### src/rtl/trap_ctrl.sv
// trap_ctrl: machine-mode trap sequencer for exceptions, interrupts and MRET.
// Accepts one request in IDLE, writes mepc/mcause/mtval, then redirects the PC.
//
// Ports:
//   clk, rst                 clock, synchronous active-high reset
//   exc_valid/code/pc/tval   synchronous exception request and its data
//   irq_pc                   PC of next instruction, becomes mepc on interrupts
//   mret                     MRET request
//   irq_en, mie, mip         global enable and interrupt enable/pending CSRs
//   mtvec, mepc              trap vector base/mode and return address CSRs
//   busy                     high whenever a sequence is in flight
//   redirect, redirect_pc    one-cycle PC redirect strobe and target
//   csr_addr/w/din           single CSR write port
//
// Build option: define TRAP_VECTORED_EN to vector interrupts when mtvec[1:0]==1.
module trap_ctrl #(
    parameter int XLEN = 32
) (
    input  logic            clk,
    input  logic            rst,
    input  logic            exc_valid,
    input  logic [3:0]      exc_code,
    input  logic [XLEN-1:0] exc_pc,
    input  logic [XLEN-1:0] exc_tval,
    input  logic [XLEN-1:0] irq_pc,
    input  logic            mret,
    input  logic            irq_en,
    input  logic [XLEN-1:0] mie,
    input  logic [XLEN-1:0] mip,
    input  logic [XLEN-1:0] mtvec,
    input  logic [XLEN-1:0] mepc,
    output logic            busy,
    output logic            redirect,
    output logic [XLEN-1:0] redirect_pc,
    output logic [11:0]     csr_addr,
    output logic            csr_w,
    output logic [XLEN-1:0] csr_din
);

    typedef enum logic [2:0] {
        IDLE,
        WR_EPC,
        WR_CAUSE,
        WR_TVAL,
        REDIRECT
    } state_t;

    state_t          state;
    logic [XLEN-1:0] cause_q;
    logic [XLEN-1:0] tval_q;
    logic [XLEN-1:0] target_q;

    logic            irq_hit;
    logic [3:0]      irq_code;
    logic [XLEN-1:0] base;
    logic [XLEN-1:0] irq_target;
    logic            unused_bits;

    assign unused_bits = ^{mie, mip, mtvec};
    assign busy = (state != IDLE);
    assign base = {mtvec[XLEN-1:2], 2'b00};

    // Fixed priority among pending interrupts: MEI > MSI > MTI.
    always_comb begin
        irq_hit  = 1'b0;
        irq_code = 4'd0;
        if (irq_en && mie[11] && mip[11]) begin
            irq_hit  = 1'b1;
            irq_code = 4'd11;
        end else if (irq_en && mie[3] && mip[3]) begin
            irq_hit  = 1'b1;
            irq_code = 4'd3;
        end else if (irq_en && mie[7] && mip[7]) begin
            irq_hit  = 1'b1;
            irq_code = 4'd7;
        end
    end

`ifdef TRAP_VECTORED_EN
    logic [XLEN-1:0] vec_off;
    assign vec_off = {{(XLEN-6){1'b0}}, irq_code, 2'b00};
    // Sum wraps naturally at XLEN bits.
    assign irq_target = (mtvec[1:0] == 2'b01) ? base + vec_off : base;
`else
    assign irq_target = base;
`endif

    // Outputs are registered alongside the state they belong to, so each
    // transition loads the values the destination state presents.
    always_ff @(posedge clk) begin
        if (rst) begin
            state       <= IDLE;
            cause_q     <= '0;
            tval_q      <= '0;
            target_q    <= '0;
            csr_w       <= 1'b0;
            csr_addr    <= '0;
            csr_din     <= '0;
            redirect    <= 1'b0;
            redirect_pc <= '0;
        end else begin
            csr_w       <= 1'b0;
            csr_addr    <= '0;
            csr_din     <= '0;
            redirect    <= 1'b0;
            redirect_pc <= '0;
            unique case (state)
                IDLE: begin
                    if (exc_valid) begin
                        cause_q  <= {1'b0, {(XLEN-5){1'b0}}, exc_code};
                        tval_q   <= exc_tval;
                        target_q <= base;
                        state    <= WR_EPC;
                        csr_w    <= 1'b1;
                        csr_addr <= 12'h341;
                        csr_din  <= {exc_pc[XLEN-1:1], 1'b0};
                    end else if (irq_hit) begin
                        cause_q  <= {1'b1, {(XLEN-5){1'b0}}, irq_code};
                        tval_q   <= '0;
                        target_q <= irq_target;
                        state    <= WR_EPC;
                        csr_w    <= 1'b1;
                        csr_addr <= 12'h341;
                        csr_din  <= {irq_pc[XLEN-1:1], 1'b0};
                    end else if (mret) begin
                        target_q    <= mepc;
                        state       <= REDIRECT;
                        redirect    <= 1'b1;
                        redirect_pc <= mepc;
                    end
                end
                WR_EPC: begin
                    state    <= WR_CAUSE;
                    csr_w    <= 1'b1;
                    csr_addr <= 12'h342;
                    csr_din  <= cause_q;
                end
                WR_CAUSE: begin
                    state    <= WR_TVAL;
                    csr_w    <= 1'b1;
                    csr_addr <= 12'h343;
                    csr_din  <= tval_q;
                end
                WR_TVAL: begin
                    state       <= REDIRECT;
                    redirect    <= 1'b1;
                    redirect_pc <= target_q;
                end
                REDIRECT: begin
                    state <= IDLE;
                end
                default: begin
                    state <= IDLE;
                end
            endcase
        end
    end

endmodule

### config.mk
export PLATFORM = ihp-sg13g2
export DESIGN_NAME = trap_ctrl
export DESIGN_NICKNAME = d
export VERILOG_FILES = /design/src/rtl/trap_ctrl.sv
export SDC_FILE = /design/constraint.sdc
export NUM_CORES = 1
export LEC_CHECK = 0
export BUFFER_PORTS_ARGS = -buffer_cell sg13g2_buf_2
export CAP_MARGIN = 20
export CORE_MARGIN = 20
export CORE_UTILIZATION = 53
export CTS_CLUSTER_DIAMETER = 100
export DETAILED_ROUTE_END_ITERATION = 8
export GPL_TIMING_DRIVEN = 1
export HOLD_SLACK_MARGIN = 0.06
export PLACE_DENSITY = 0.87
export SLEW_MARGIN = 30
export SYNTH_ARGS = -nofsm -noshare
export SYNTH_HDL_FRONTEND = slang
export SYNTH_SLANG_ARGS = --single-unit
### constraint.sdc
create_clock -name clk -period 2.1 [get_ports clk]
set_input_delay 0.21 -clock clk [delete_from_list [all_inputs] [get_ports clk]]
set_output_delay 0.21 -clock clk [all_outputs]
set_load 0.02 [all_outputs]
==> impl_metrics.csv, run 1 <==
group,metric,value,unit
cells_and_area,syn_to_final_growth,52.16,%
sta,tns,0,ns
placed_design,placed_area,15530,um2
clock_tree,cts.path.max_buffers,3,
power,p_leak,415.9,nW
global_routing,gr-total-overflow,0,
logic_synthesis,ys_seq_area_frac,0.5566,
clock_tree,clkTransAtPathRegs,0.03,ns
setup_path,end_kind,"flop",
sta,max-slew-margin-rel,0.7792,
clock_tree,numCtsBuffers,49,
detailed_routing,routed_wl,41040,um
sta,max_freq,512.4,MHz
logic_synthesis,synth_top_area_share,0.5566,
logic_synthesis,ys.flop_type,"dfrbpq_1",
cells_and_area,fin_area,18750,um2
global_routing,grt_use_total,0.1452,
logic_synthesis,yosys_register_bits,140,
hold_path,worstHoldStart,"exc_pc[6]",
run_status,status,"finished with violations",
run_status,violations,"max-fanout violations",
setup_path,cp.required,2.35,ns
detailed_routing,drt-vias-per-instance,6.104,
clock_tree,clock_sinks,140,
setup_path,startpoint_type,"flop",
logic_synthesis,ys_types,31,
sta,skew,0.01964,ns
hold_path,whs_path_depth,4,
die,die_h,192.5,um
cells_and_area,fillers,709,
cells_and_area,stdcell_count,1299,
setup_path,reg2regPathDepth,7,
placed_design,place.port_buffers,242,
setup_path,ff2ff_setup_slack,0.15,ns
detailed_routing,drc,0,
sta,hold_ws,0.1044,ns
sta,worst_slew_pin_slew,0.5537,ns
logic_synthesis,yosys_warnings,1,
setup_path,rr_startpoint,"state[0]",
sta,drv_fanout,1,
cells_and_area,diodes,0,
sta,drv_slew,0,
clock_tree,htree_levels,5,
detailed_routing,first_iter_violations,905,
sta,setup_ws,0.1485,ns
sta,period_needed,1.952,ns
die,core,22430,um2
hold_path,min_path_type,"primary input to flop",
power,ir_worst_vdd,7.081,mV
die,initial_core_util,0.5493,
global_routing,grt_pass1_vias,7543,
detailed_routing,vias,7929,
clock_tree,cts-root-buf,"buf_8",
sta,hold_viol_final,0,
clock_tree,cts_resized,0,
placed_design,dp.cells,1137,
clock_tree,worstSkewPairLatency,0.38,ns
sta,rsz0062_at_grt,"no",
logic_synthesis,synth.area.top_cells,"dfrbpq_1 56%, a21o_1 7.2%, nor3_1 7.0%",
setup_path,cp_data_arrival_time,2.20,ns
cells_and_area,drive_above_1_share,0.2333,
die,die-area,37050,um2
setup_path,cp-startpoint,"state[0]",
placed_design,routabilityCongestion,0.5772,
clock_tree,cts_tree,"built",
detailed_routing,wl_per_cell,31.59,um
detailed_routing,final_antenna_net_count,0,
cells_and_area,nNetsFinal,1522,
global_routing,grt_pass1_wl,58670,um
placed_design,dp_slack,0.4143,ns
sta,setup_viol,0,
logic_synthesis,synth_cells,734,
sta,finalCritPeriodShare,0.9293,
die,taps,0,
die,die_w,192.5,um
logic_synthesis,synth_area,12320,um2
power,p_per_area,446.8,nW/um2
die,ios,312,
hold_path,holdPathEnd,"csr_din[6]",
setup_path,cp_max_fo,8,
die,num_rows,39,
placed_design,dp_hpwl,25490,um
setup_path,worst-setup-path-type,"flop to flop",
global_routing,antenna_found_initial,0,
logic_synthesis,syn_avg_cell_area,16.79,um2
setup_path,r2r_end,"cause_q[0]",
detailed_routing,first_pass_iters,5,
job,maxCapViolations,0,
global_routing,grt_max_degree,17,
logic_synthesis,yosysTopAreaCell,"dfrbpq_1",
placed cells by master, fill, tap and decap left out, drive strengths merged:
master / n
a21o: 70
a21oi: 69
a221oi: 1
a22oi: 2
and2: 3
and3: 2
buf: 386
dfrbpq: 140
dlygate4sd3: 101
inv: 82
nand2: 40
nand2b: 2
nand3: 59
nand3b: 8
nand4: 3
nor2: 13
nor2b: 4
nor3: 96
nor4: 33
o21ai: 36
or2: 1
or3: 1
tiehi: 140
tielo: 7
flip-flops by register name, summed over array words and instances, names as in the netlist:
name / flops
csr_din: 32
redirect_pc: 32
redirect: 1
cause_q: 5
csr_addr: 3
state: 3
target_q: 32
tval_q: 32
where the power goes:
| part | switching, W | internal [W] |
|---|---|---|
| combinational | 0.000609 | 0.000434 |
| clock | 0.00105 | 0.00228 |
| sequential | 0.0000800 | 0.00393 |
cells by family (layout without fill, tap and decap cells):
group           count (synthesis)  count (layout)  synth area share
compound gates                178             178            0.1524
buf+inv                       149             569           0.09130
flops                         140             140            0.5566
other cells                     2             147          0.001178
simple gates                  265             265            0.1985
metrics by stage:
stage / util / total power (W)
floorplan: - / 0.004531
global placement: 0.6923 / 0.004826
detailed placement: 0.6923 / 0.004861
CTS: 0.8343 / 0.008239
global route: 0.8358 / 0.008596
finish: 0.8358 / 0.008376
critical path, cell delays in order (launching register included):
cell,delay (ns)
dfrbpq_1,0.23
nor3_2,0.31
inv_4,0.10
a221oi_1,0.38
buf_1,0.27
nor2_1,0.07
nor3_1,0.10
dlygate4sd3_1,0.38
per-layer routing:
| layer | track usage | wire length [um] | up-vias | part of all wire |
|---|---|---|---|---|
| Metal4 | 0.02650 | 4611 | 5 | 0.11 |
| Metal3 | 0.1836 | 15020 | 637 | 0.37 |
| Metal1 | - | - | 3610 | - |
| Metal2 | 0.3995 | 21390 | 3677 | 0.52 |
| Metal5 | 0 | 12 | - | 0.00029 |
synthesized netlist by cell type, types with 2 or more instances:
master	instances
buf_2	12
buf_4	4
buf_8	7
nor2_1	11
dfrbpq_1	140
inv_1	69
nand4_1	3
o21ai_1	36
a21o_1	70
and3_1	2
buf_1	56
and2_1	3
nand2_1	38
nand2_2	2
nor3_1	95
nand3_1	59
nand3b_1	8
nor4_1	32
a21oi_1	69
a22oi_1	2
nor2_2	2
nor2b_1	4
nand2b_1	2
how the worst max path moves through the flow:
stage                      end  slack, ns  cells after the start
2_1_floorplan  redirect_pc[10]        1.0                      8
3_3_place_gp        tval_q[21]       0.49                      8
3_5_place_dp         tval_q[4]       0.41                      8
4_1_cts             cause_q[0]       0.20                      7
5_1_grt             cause_q[0]       0.03                      7
6_report            cause_q[0]       0.15                      7
layout make-up:
| cell class | count | area [um2] | area share |
|---|---|---|---|
| Clock buffer | 49 | 1504 | 0.08023 |
| Clock inverter | 12 | 65.32 | 0.003484 |
| Inverter | 70 | 386.5 | 0.02061 |
| Multi-Input combinational cell | 443 | 4324 | 0.2306 |
| Sequential cell | 140 | 6858 | 0.3658 |
| Tie cell | 147 | 1067 | 0.05691 |
| Timing Repair Buffer | 438 | 4543 | 0.2423 |
timing repair:
action,4_1_cts,5_1_grt
endpoints found under the hold margin,98,2
setup buffers,0,0
hold buffers,99,2
Note: power is estimated with default switching activity, not from simulation.
==> inputs of run 2 (changes only) <==
PLACE_DENSITY = 0.93   (was 0.87)
==> run 2 against run 1 <==
  * The run still ends with max-fanout violations unresolved
  * Via count is 4.9% higher
  * Die area stayed put
  * First-iteration DRC count rose by 29%
  * Maximum frequency grew 6.6%
  * Non-clock buffer count shrank 2
  * Largest power group unchanged
==> impl_metrics.csv, run 2 (same netlist as run 1, synthesis figures left out) <==
group,metric,value,unit
run_status,status,"finished with violations",
run_status,violations,"max-fanout violations",
sta,tns,0,ns
clock_tree,numCtsBuffers,49,
die,die_h,192.5,um
sta,finalCritPeriodShare,0.8721,
placed_design,dp_hpwl,25900,um
setup_path,rr_startpoint,"state[1]",
detailed_routing,wl_per_cell,34.80,um
die,ios,312,
die,taps,0,
clock_tree,cts_resized,0,
cells_and_area,drive_above_1_share,0.2336,
global_routing,gr-total-overflow,0,
clock_tree,worstSkewPairLatency,0.38,ns
cells_and_area,most-common-layout-cells,"244 x buf_2, 140 x dfrbpq_1, 140 x tiehi",
setup_path,cp-startpoint,"state[1]",
sta,max-slew-margin-rel,0.8267,
sta,drv_slew,0,
die,initial_core_util,0.5493,
sta,skew,0.01565,ns
setup_path,crit_slowest_cell,"or3_1",
setup_path,reg2regPathDepth,8,
power,p_per_area,451.6,nW/um2
global_routing,antenna_found_initial,0,
cells_and_area,diodes,0,
setup_path,crit_end,"redirect_pc[25]",
setup_path,cp.required,2.31,ns
sta,hold_viol_final,0,
sta,drv_fanout,1,
clock_tree,clock_sinks,140,
setup_path,cp_data_arrival_time,2.05,ns
setup_path,cpPeakStageDelay,0.24,ns
sta,worst_slew_pin_slew,0.4346,ns
cells_and_area,syn_to_final_growth,52.10,%
setup_path,worst-setup-path-type,"flop to flop",
detailed_routing,first_iter_violations,1168,
cells_and_area,fin_area,18740,um2
power,p_leak,421.6,nW
placed_design,place.port_buffers,242,
setup_path,ff2ff_setup_slack,0.27,ns
die,die-area,37050,um2
global_routing,grt_max_degree,17,
cells_and_area,fillers,689,
detailed_routing,routed_wl,45130,um
sta,setup_viol,0,
clock_tree,htree_levels,5,
die,die_w,192.5,um
hold_path,min_path_type,"primary input to flop",
clock_tree,cts_tree,"built",
sta,max_freq,546.1,MHz
setup_path,crit_top_cell,"buf_1",
detailed_routing,drt-vias-per-instance,6.410,
placed_design,routabilityCongestion,0.5693,
setup_path,end_kind,"flop",
clock_tree,cts-root-buf,"buf_8",
global_routing,grt_pass1_wl,64460,um
setup_path,cp_max_fo,7,
power,ir_worst_vdd,4.791,mV
setup_path,r2r_end,"redirect_pc[25]",
cells_and_area,final_common_cell,"buf_2",
global_routing,grt_use_total,0.1613,
cells_and_area,nNetsFinal,1520,
detailed_routing,final_antenna_net_count,0,
detailed_routing,drc,0,
cells_and_area,seq_area,6858,um2
die,num_rows,39,
die,core,22430,um2
sta,period_needed,1.831,ns
job,maxCapViolations,0,
cells_and_area,multi_input_area,4324,um2
detailed_routing,vias,8314,
sta,rsz0062_at_grt,"no",
global_routing,grt_pass1_vias,7846,
placed_design,placed_area,15550,um2
detailed_routing,first_pass_iters,5,
setup_path,startpoint_type,"flop",
clock_tree,cts.path.max_buffers,3,
clock_tree,clkTransAtPathRegs,0.03,ns
setup_path,crit_chain,"nor3_2, buf_1, buf_1, nand2_2, or3_1, buf_1, buf_1, o21ai_1",
[run 2: cell types whose count changed in the layout (fill, tap and decap cells not counted), sizes merged]
cell | before | now
dlygate4sd3 | 101 | 99
[run 2: how the worst min path moves through the flow]
stage	startpoint	to	slack, ns	cells past startpoint
3_3_place_gp	target_q[23]	redirect_pc[23]	0.27	2
3_5_place_dp	target_q[19]	redirect_pc[19]	0.27	2
5_1_grt	exc_pc[29]	csr_din[29]	0.08	4
4_1_cts	mtvec[11]	target_q[11]	0.06	3
6_report	exc_pc[9]	csr_din[9]	0.11	4
2_1_floorplan	target_q[23]	redirect_pc[23]	0.26	2
[run 2: report_power, final]
group          total (W)  switching, W  internal [W]
clock network    0.00337       0.00109       0.00228
logic            0.00108      0.000642      0.000434
registers        0.00402     0.0000894       0.00393
total            0.00846       0.00183       0.00664
[run 2: per-stage QoR]
step                      hold WS, ns    util  cells  power, W  worst slack (ns)
final                          0.1066  0.8355   1297  0.008464            0.2687
after global placement         0.2718  0.6934   1137  0.004829            0.4934
after global routing          0.08227  0.8355   1297  0.008676            0.2139
after floorplan                0.2624       -    879  0.004531            0.9964
after detailed placement       0.2713  0.6934   1137  0.004873            0.4490
after CTS                     0.06358  0.8355   1297  0.008261            0.3940
[run 2: cell type report]
| type | count | area share |
|---|---|---|
| clock buffers | 49 | 0.08026 |
| clock inverters | 12 | 0.003485 |
| inverters | 70 | 0.02062 |
| multi-input cells | 443 | 0.2307 |
| flip-flops and latches | 140 | 0.3660 |
| tie cells | 147 | 0.05693 |
| repair buffers | 436 | 0.2420 |
[run 2: layer usage]
layer | global-route usage | vias up | wire, um
Metal5 | 0 | - | 83
Metal4 | 0.04742 | 28 | 7364
Metal3 | 0.1884 | 851 | 15360
Metal2 | 0.4460 | 3826 | 22320
Metal1 | - | 3609 | -
[run 2: what timing repair did]
action,CTS,global route
setup buffers,0,0
hold buffers,99,0
endpoints found under the hold margin,101,0
[run 2: critical path, delay by kind of cell (launching register included)]
| family | cells | cell delay, ns |
|---|---|---|
| DFF | 1 | 0.21 |
| and+or+nand+nor | 3 | 0.54 |
| AOI/OAI and AO/OA | 1 | 0.16 |
| buffers and inverters | 4 | 0.75 |
==> inputs of run 3 (changes only) <==
CELL_PAD_IN_SITES_DETAIL_PLACEMENT = 1   (was unset)
CELL_PAD_IN_SITES_GLOBAL_PLACEMENT = 1   (was unset)
CORE_UTILIZATION = 41   (was 53)
PLACE_DENSITY = 0.94   (was 0.93)
==> run 3 against run 2 <==
  * The flow still finishes with violations (max-fanout violations)
  * Register-to-register slack got worse by 0.09 ns
  * Flip-flop and latch count stayed put
  * Clock-buffer cell count unchanged
  * Critical path depth did not move
  * Via count is 0.65% higher
  * Highest routed layer unchanged
==> impl_metrics.csv, run 3 (same netlist as run 1, synthesis figures left out) <==
group,metric,value,unit
run_status,status,"finished with violations",
run_status,violations,"max-fanout violations",
setup_path,ff2ff_setup_slack,0.18,ns
cells_and_area,fin_util,0.6369,
sta,tns,0,ns
setup_path,startpoint_type,"flop",
clock_tree,cts-root-buf,"buf_8",
detailed_routing,final_antenna_net_count,0,
detailed_routing,wl_per_cell,39.33,um
cells_and_area,multi_input_area,4324,um2
die,die_w,213.4,um
setup_path,cp_max_fo,8,
sta,rsz0062_at_grt,"no",
hold_path,worstHoldStart,"mtvec[10]",
sta,drv_slew,0,
clock_tree,cts_resized,0,
setup_path,reg2regPathDepth,8,
sta,skew,0.01152,ns
clock_tree,numCtsBuffers,49,
cells_and_area,most-common-layout-cells,"250 x buf_2, 140 x dfrbpq_1, 140 x tiehi",
placed_design,dp_slack,0.2796,ns
sta,max-slew-margin-rel,0.7386,
die,ios,312,
placed_design,place.port_buffers,242,
global_routing,gr-total-overflow,0,
clock_tree,clock_sinks,140,
clock_tree,worstSkewPairLatency,0.37,ns
setup_path,r2r_end,"target_q[19]",
die,num_rows,45,
cells_and_area,nNetsFinal,1519,
sta,finalCritPeriodShare,0.9146,
clock_tree,clkTransAtPathRegs,0.03,ns
global_routing,grt_pass1_wl,71960,um
cells_and_area,drive_above_1_share,0.2377,
placed_design,placed_area,15570,um2
setup_path,cp_data_arrival_time,2.07,ns
setup_path,worst-setup-path-type,"flop to flop",
detailed_routing,first_pass_iters,5,
clock_tree,cts_tree,"built",
cells_and_area,fin_area,18720,um2
job,maxCapViolations,0,
detailed_routing,drc,0,
power,p_per_area,455.5,nW/um2
sta,period_needed,1.921,ns
cells_and_area,syn_to_final_growth,51.92,%
detailed_routing,first_iter_violations,759,
die,initial_core_util,0.4192,
detailed_routing,vias,8368,
global_routing,antenna_found_initial,0,
clock_tree,cts.path.max_buffers,3,
cells_and_area,fillers,1897,
global_routing,grt_pass1_vias,8211,
clock_tree,post-cts-setup-buffer-count,0,
placed_design,routabilityCongestion,0.5694,
cells_and_area,seq_area,6858,um2
detailed_routing,drt-vias-per-instance,6.457,
hold_path,min_path_type,"primary input to flop",
clock_tree,htree_levels,5,
setup_path,cp-startpoint,"state[2]",
sta,max_freq,520.6,MHz
die,die-area,45520,um2
sta,worst_slew_pin_slew,0.6556,ns
power,p_leak,665.5,nW
die,die_h,213.4,um
setup_path,cp.required,2.25,ns
cells_and_area,final_common_cell,"buf_2",
global_routing,grt_use_total,0.1467,
clock_tree,cts_hold_buf,97,
detailed_routing,routed_wl,50980,um
sta,drv_fanout,1,
setup_path,rr_startpoint,"state[2]",
power,ir_worst_vdd,5.155,mV
global_routing,grt_max_degree,17,
placed_design,dp_hpwl,28300,um
cells_and_area,diodes,0,
hold_path,whs_path_depth,3,
sta,hold_viol_final,0,
sta,setup_ws,0.1793,ns
setup_path,end_kind,"flop",
hold_path,holdPathEnd,"target_q[10]",
die,taps,0,
sta,setup_viol,0,
die,core,29390,um2
-- run 3: cell count changes in the layout (fill, tap and decap cells not counted), sizes merged --
cell,delta
buf,+1
dlygate4sd3,-2
-- run 3: area by class of cell --
type                            instances  share of cell area
Clock buffer                           49             0.08035
Sequential cell                       140              0.3664
Tie cell                              147             0.05699
Timing Repair Buffer                  435              0.2412
Clock inverter                         12            0.003489
Multi-Input combinational cell        443              0.2310
Inverter                               70             0.02065
-- run 3: per-layer routing --
metal	vias to the layer above	wire length, um	track usage
Metal2	4109	27690	0.4209
Metal3	645	17780	0.1755
Metal1	3605	-	-
Metal4	9	5437	0.02198
Metal5	-	75	0
-- run 3: worst max path at each step --
| stage | endpoint | slack, ns | depth (start not counted) |
|---|---|---|---|
| 6_report | target_q[19] | 0.18 | 8 |
| 5_1_grt | target_q[19] | 0.02 | 8 |
| 4_1_cts | csr_din[20] | 0.31 | 6 |
| 3_5_place_dp | csr_din[20] | 0.28 | 6 |
| 3_3_place_gp | csr_din[20] | 0.36 | 6 |
| 2_1_floorplan | redirect_pc[10] | 1.0 | 8 |
-- run 3: metrics by stage --
step,hold slack [ns],total power (W),instances
floorplan,0.2624,0.004531,879
global route,0.08723,0.008752,1296
detailed placement,0.2754,0.004901,1138
finish,0.1112,0.008526,1296
global placement,0.2694,0.004850,1138
CTS,0.06984,0.008333,1296
-- run 3: worst max-delay path: stages, from the launching register on --
cell and delay, ns:
dfrbpq_1 0.20, nor3_2 0.22, inv_4 0.07, buf_1 0.17, a21oi_1 0.19, buf_1 0.23, buf_1 0.21, a21oi_1 0.12
nor4_1 0.29
-- run 3: power by group --
part           switching [W]  internal (W)
Clock                0.00112       0.00228
Sequential         0.0000906       0.00393
Combinational       0.000673      0.000441
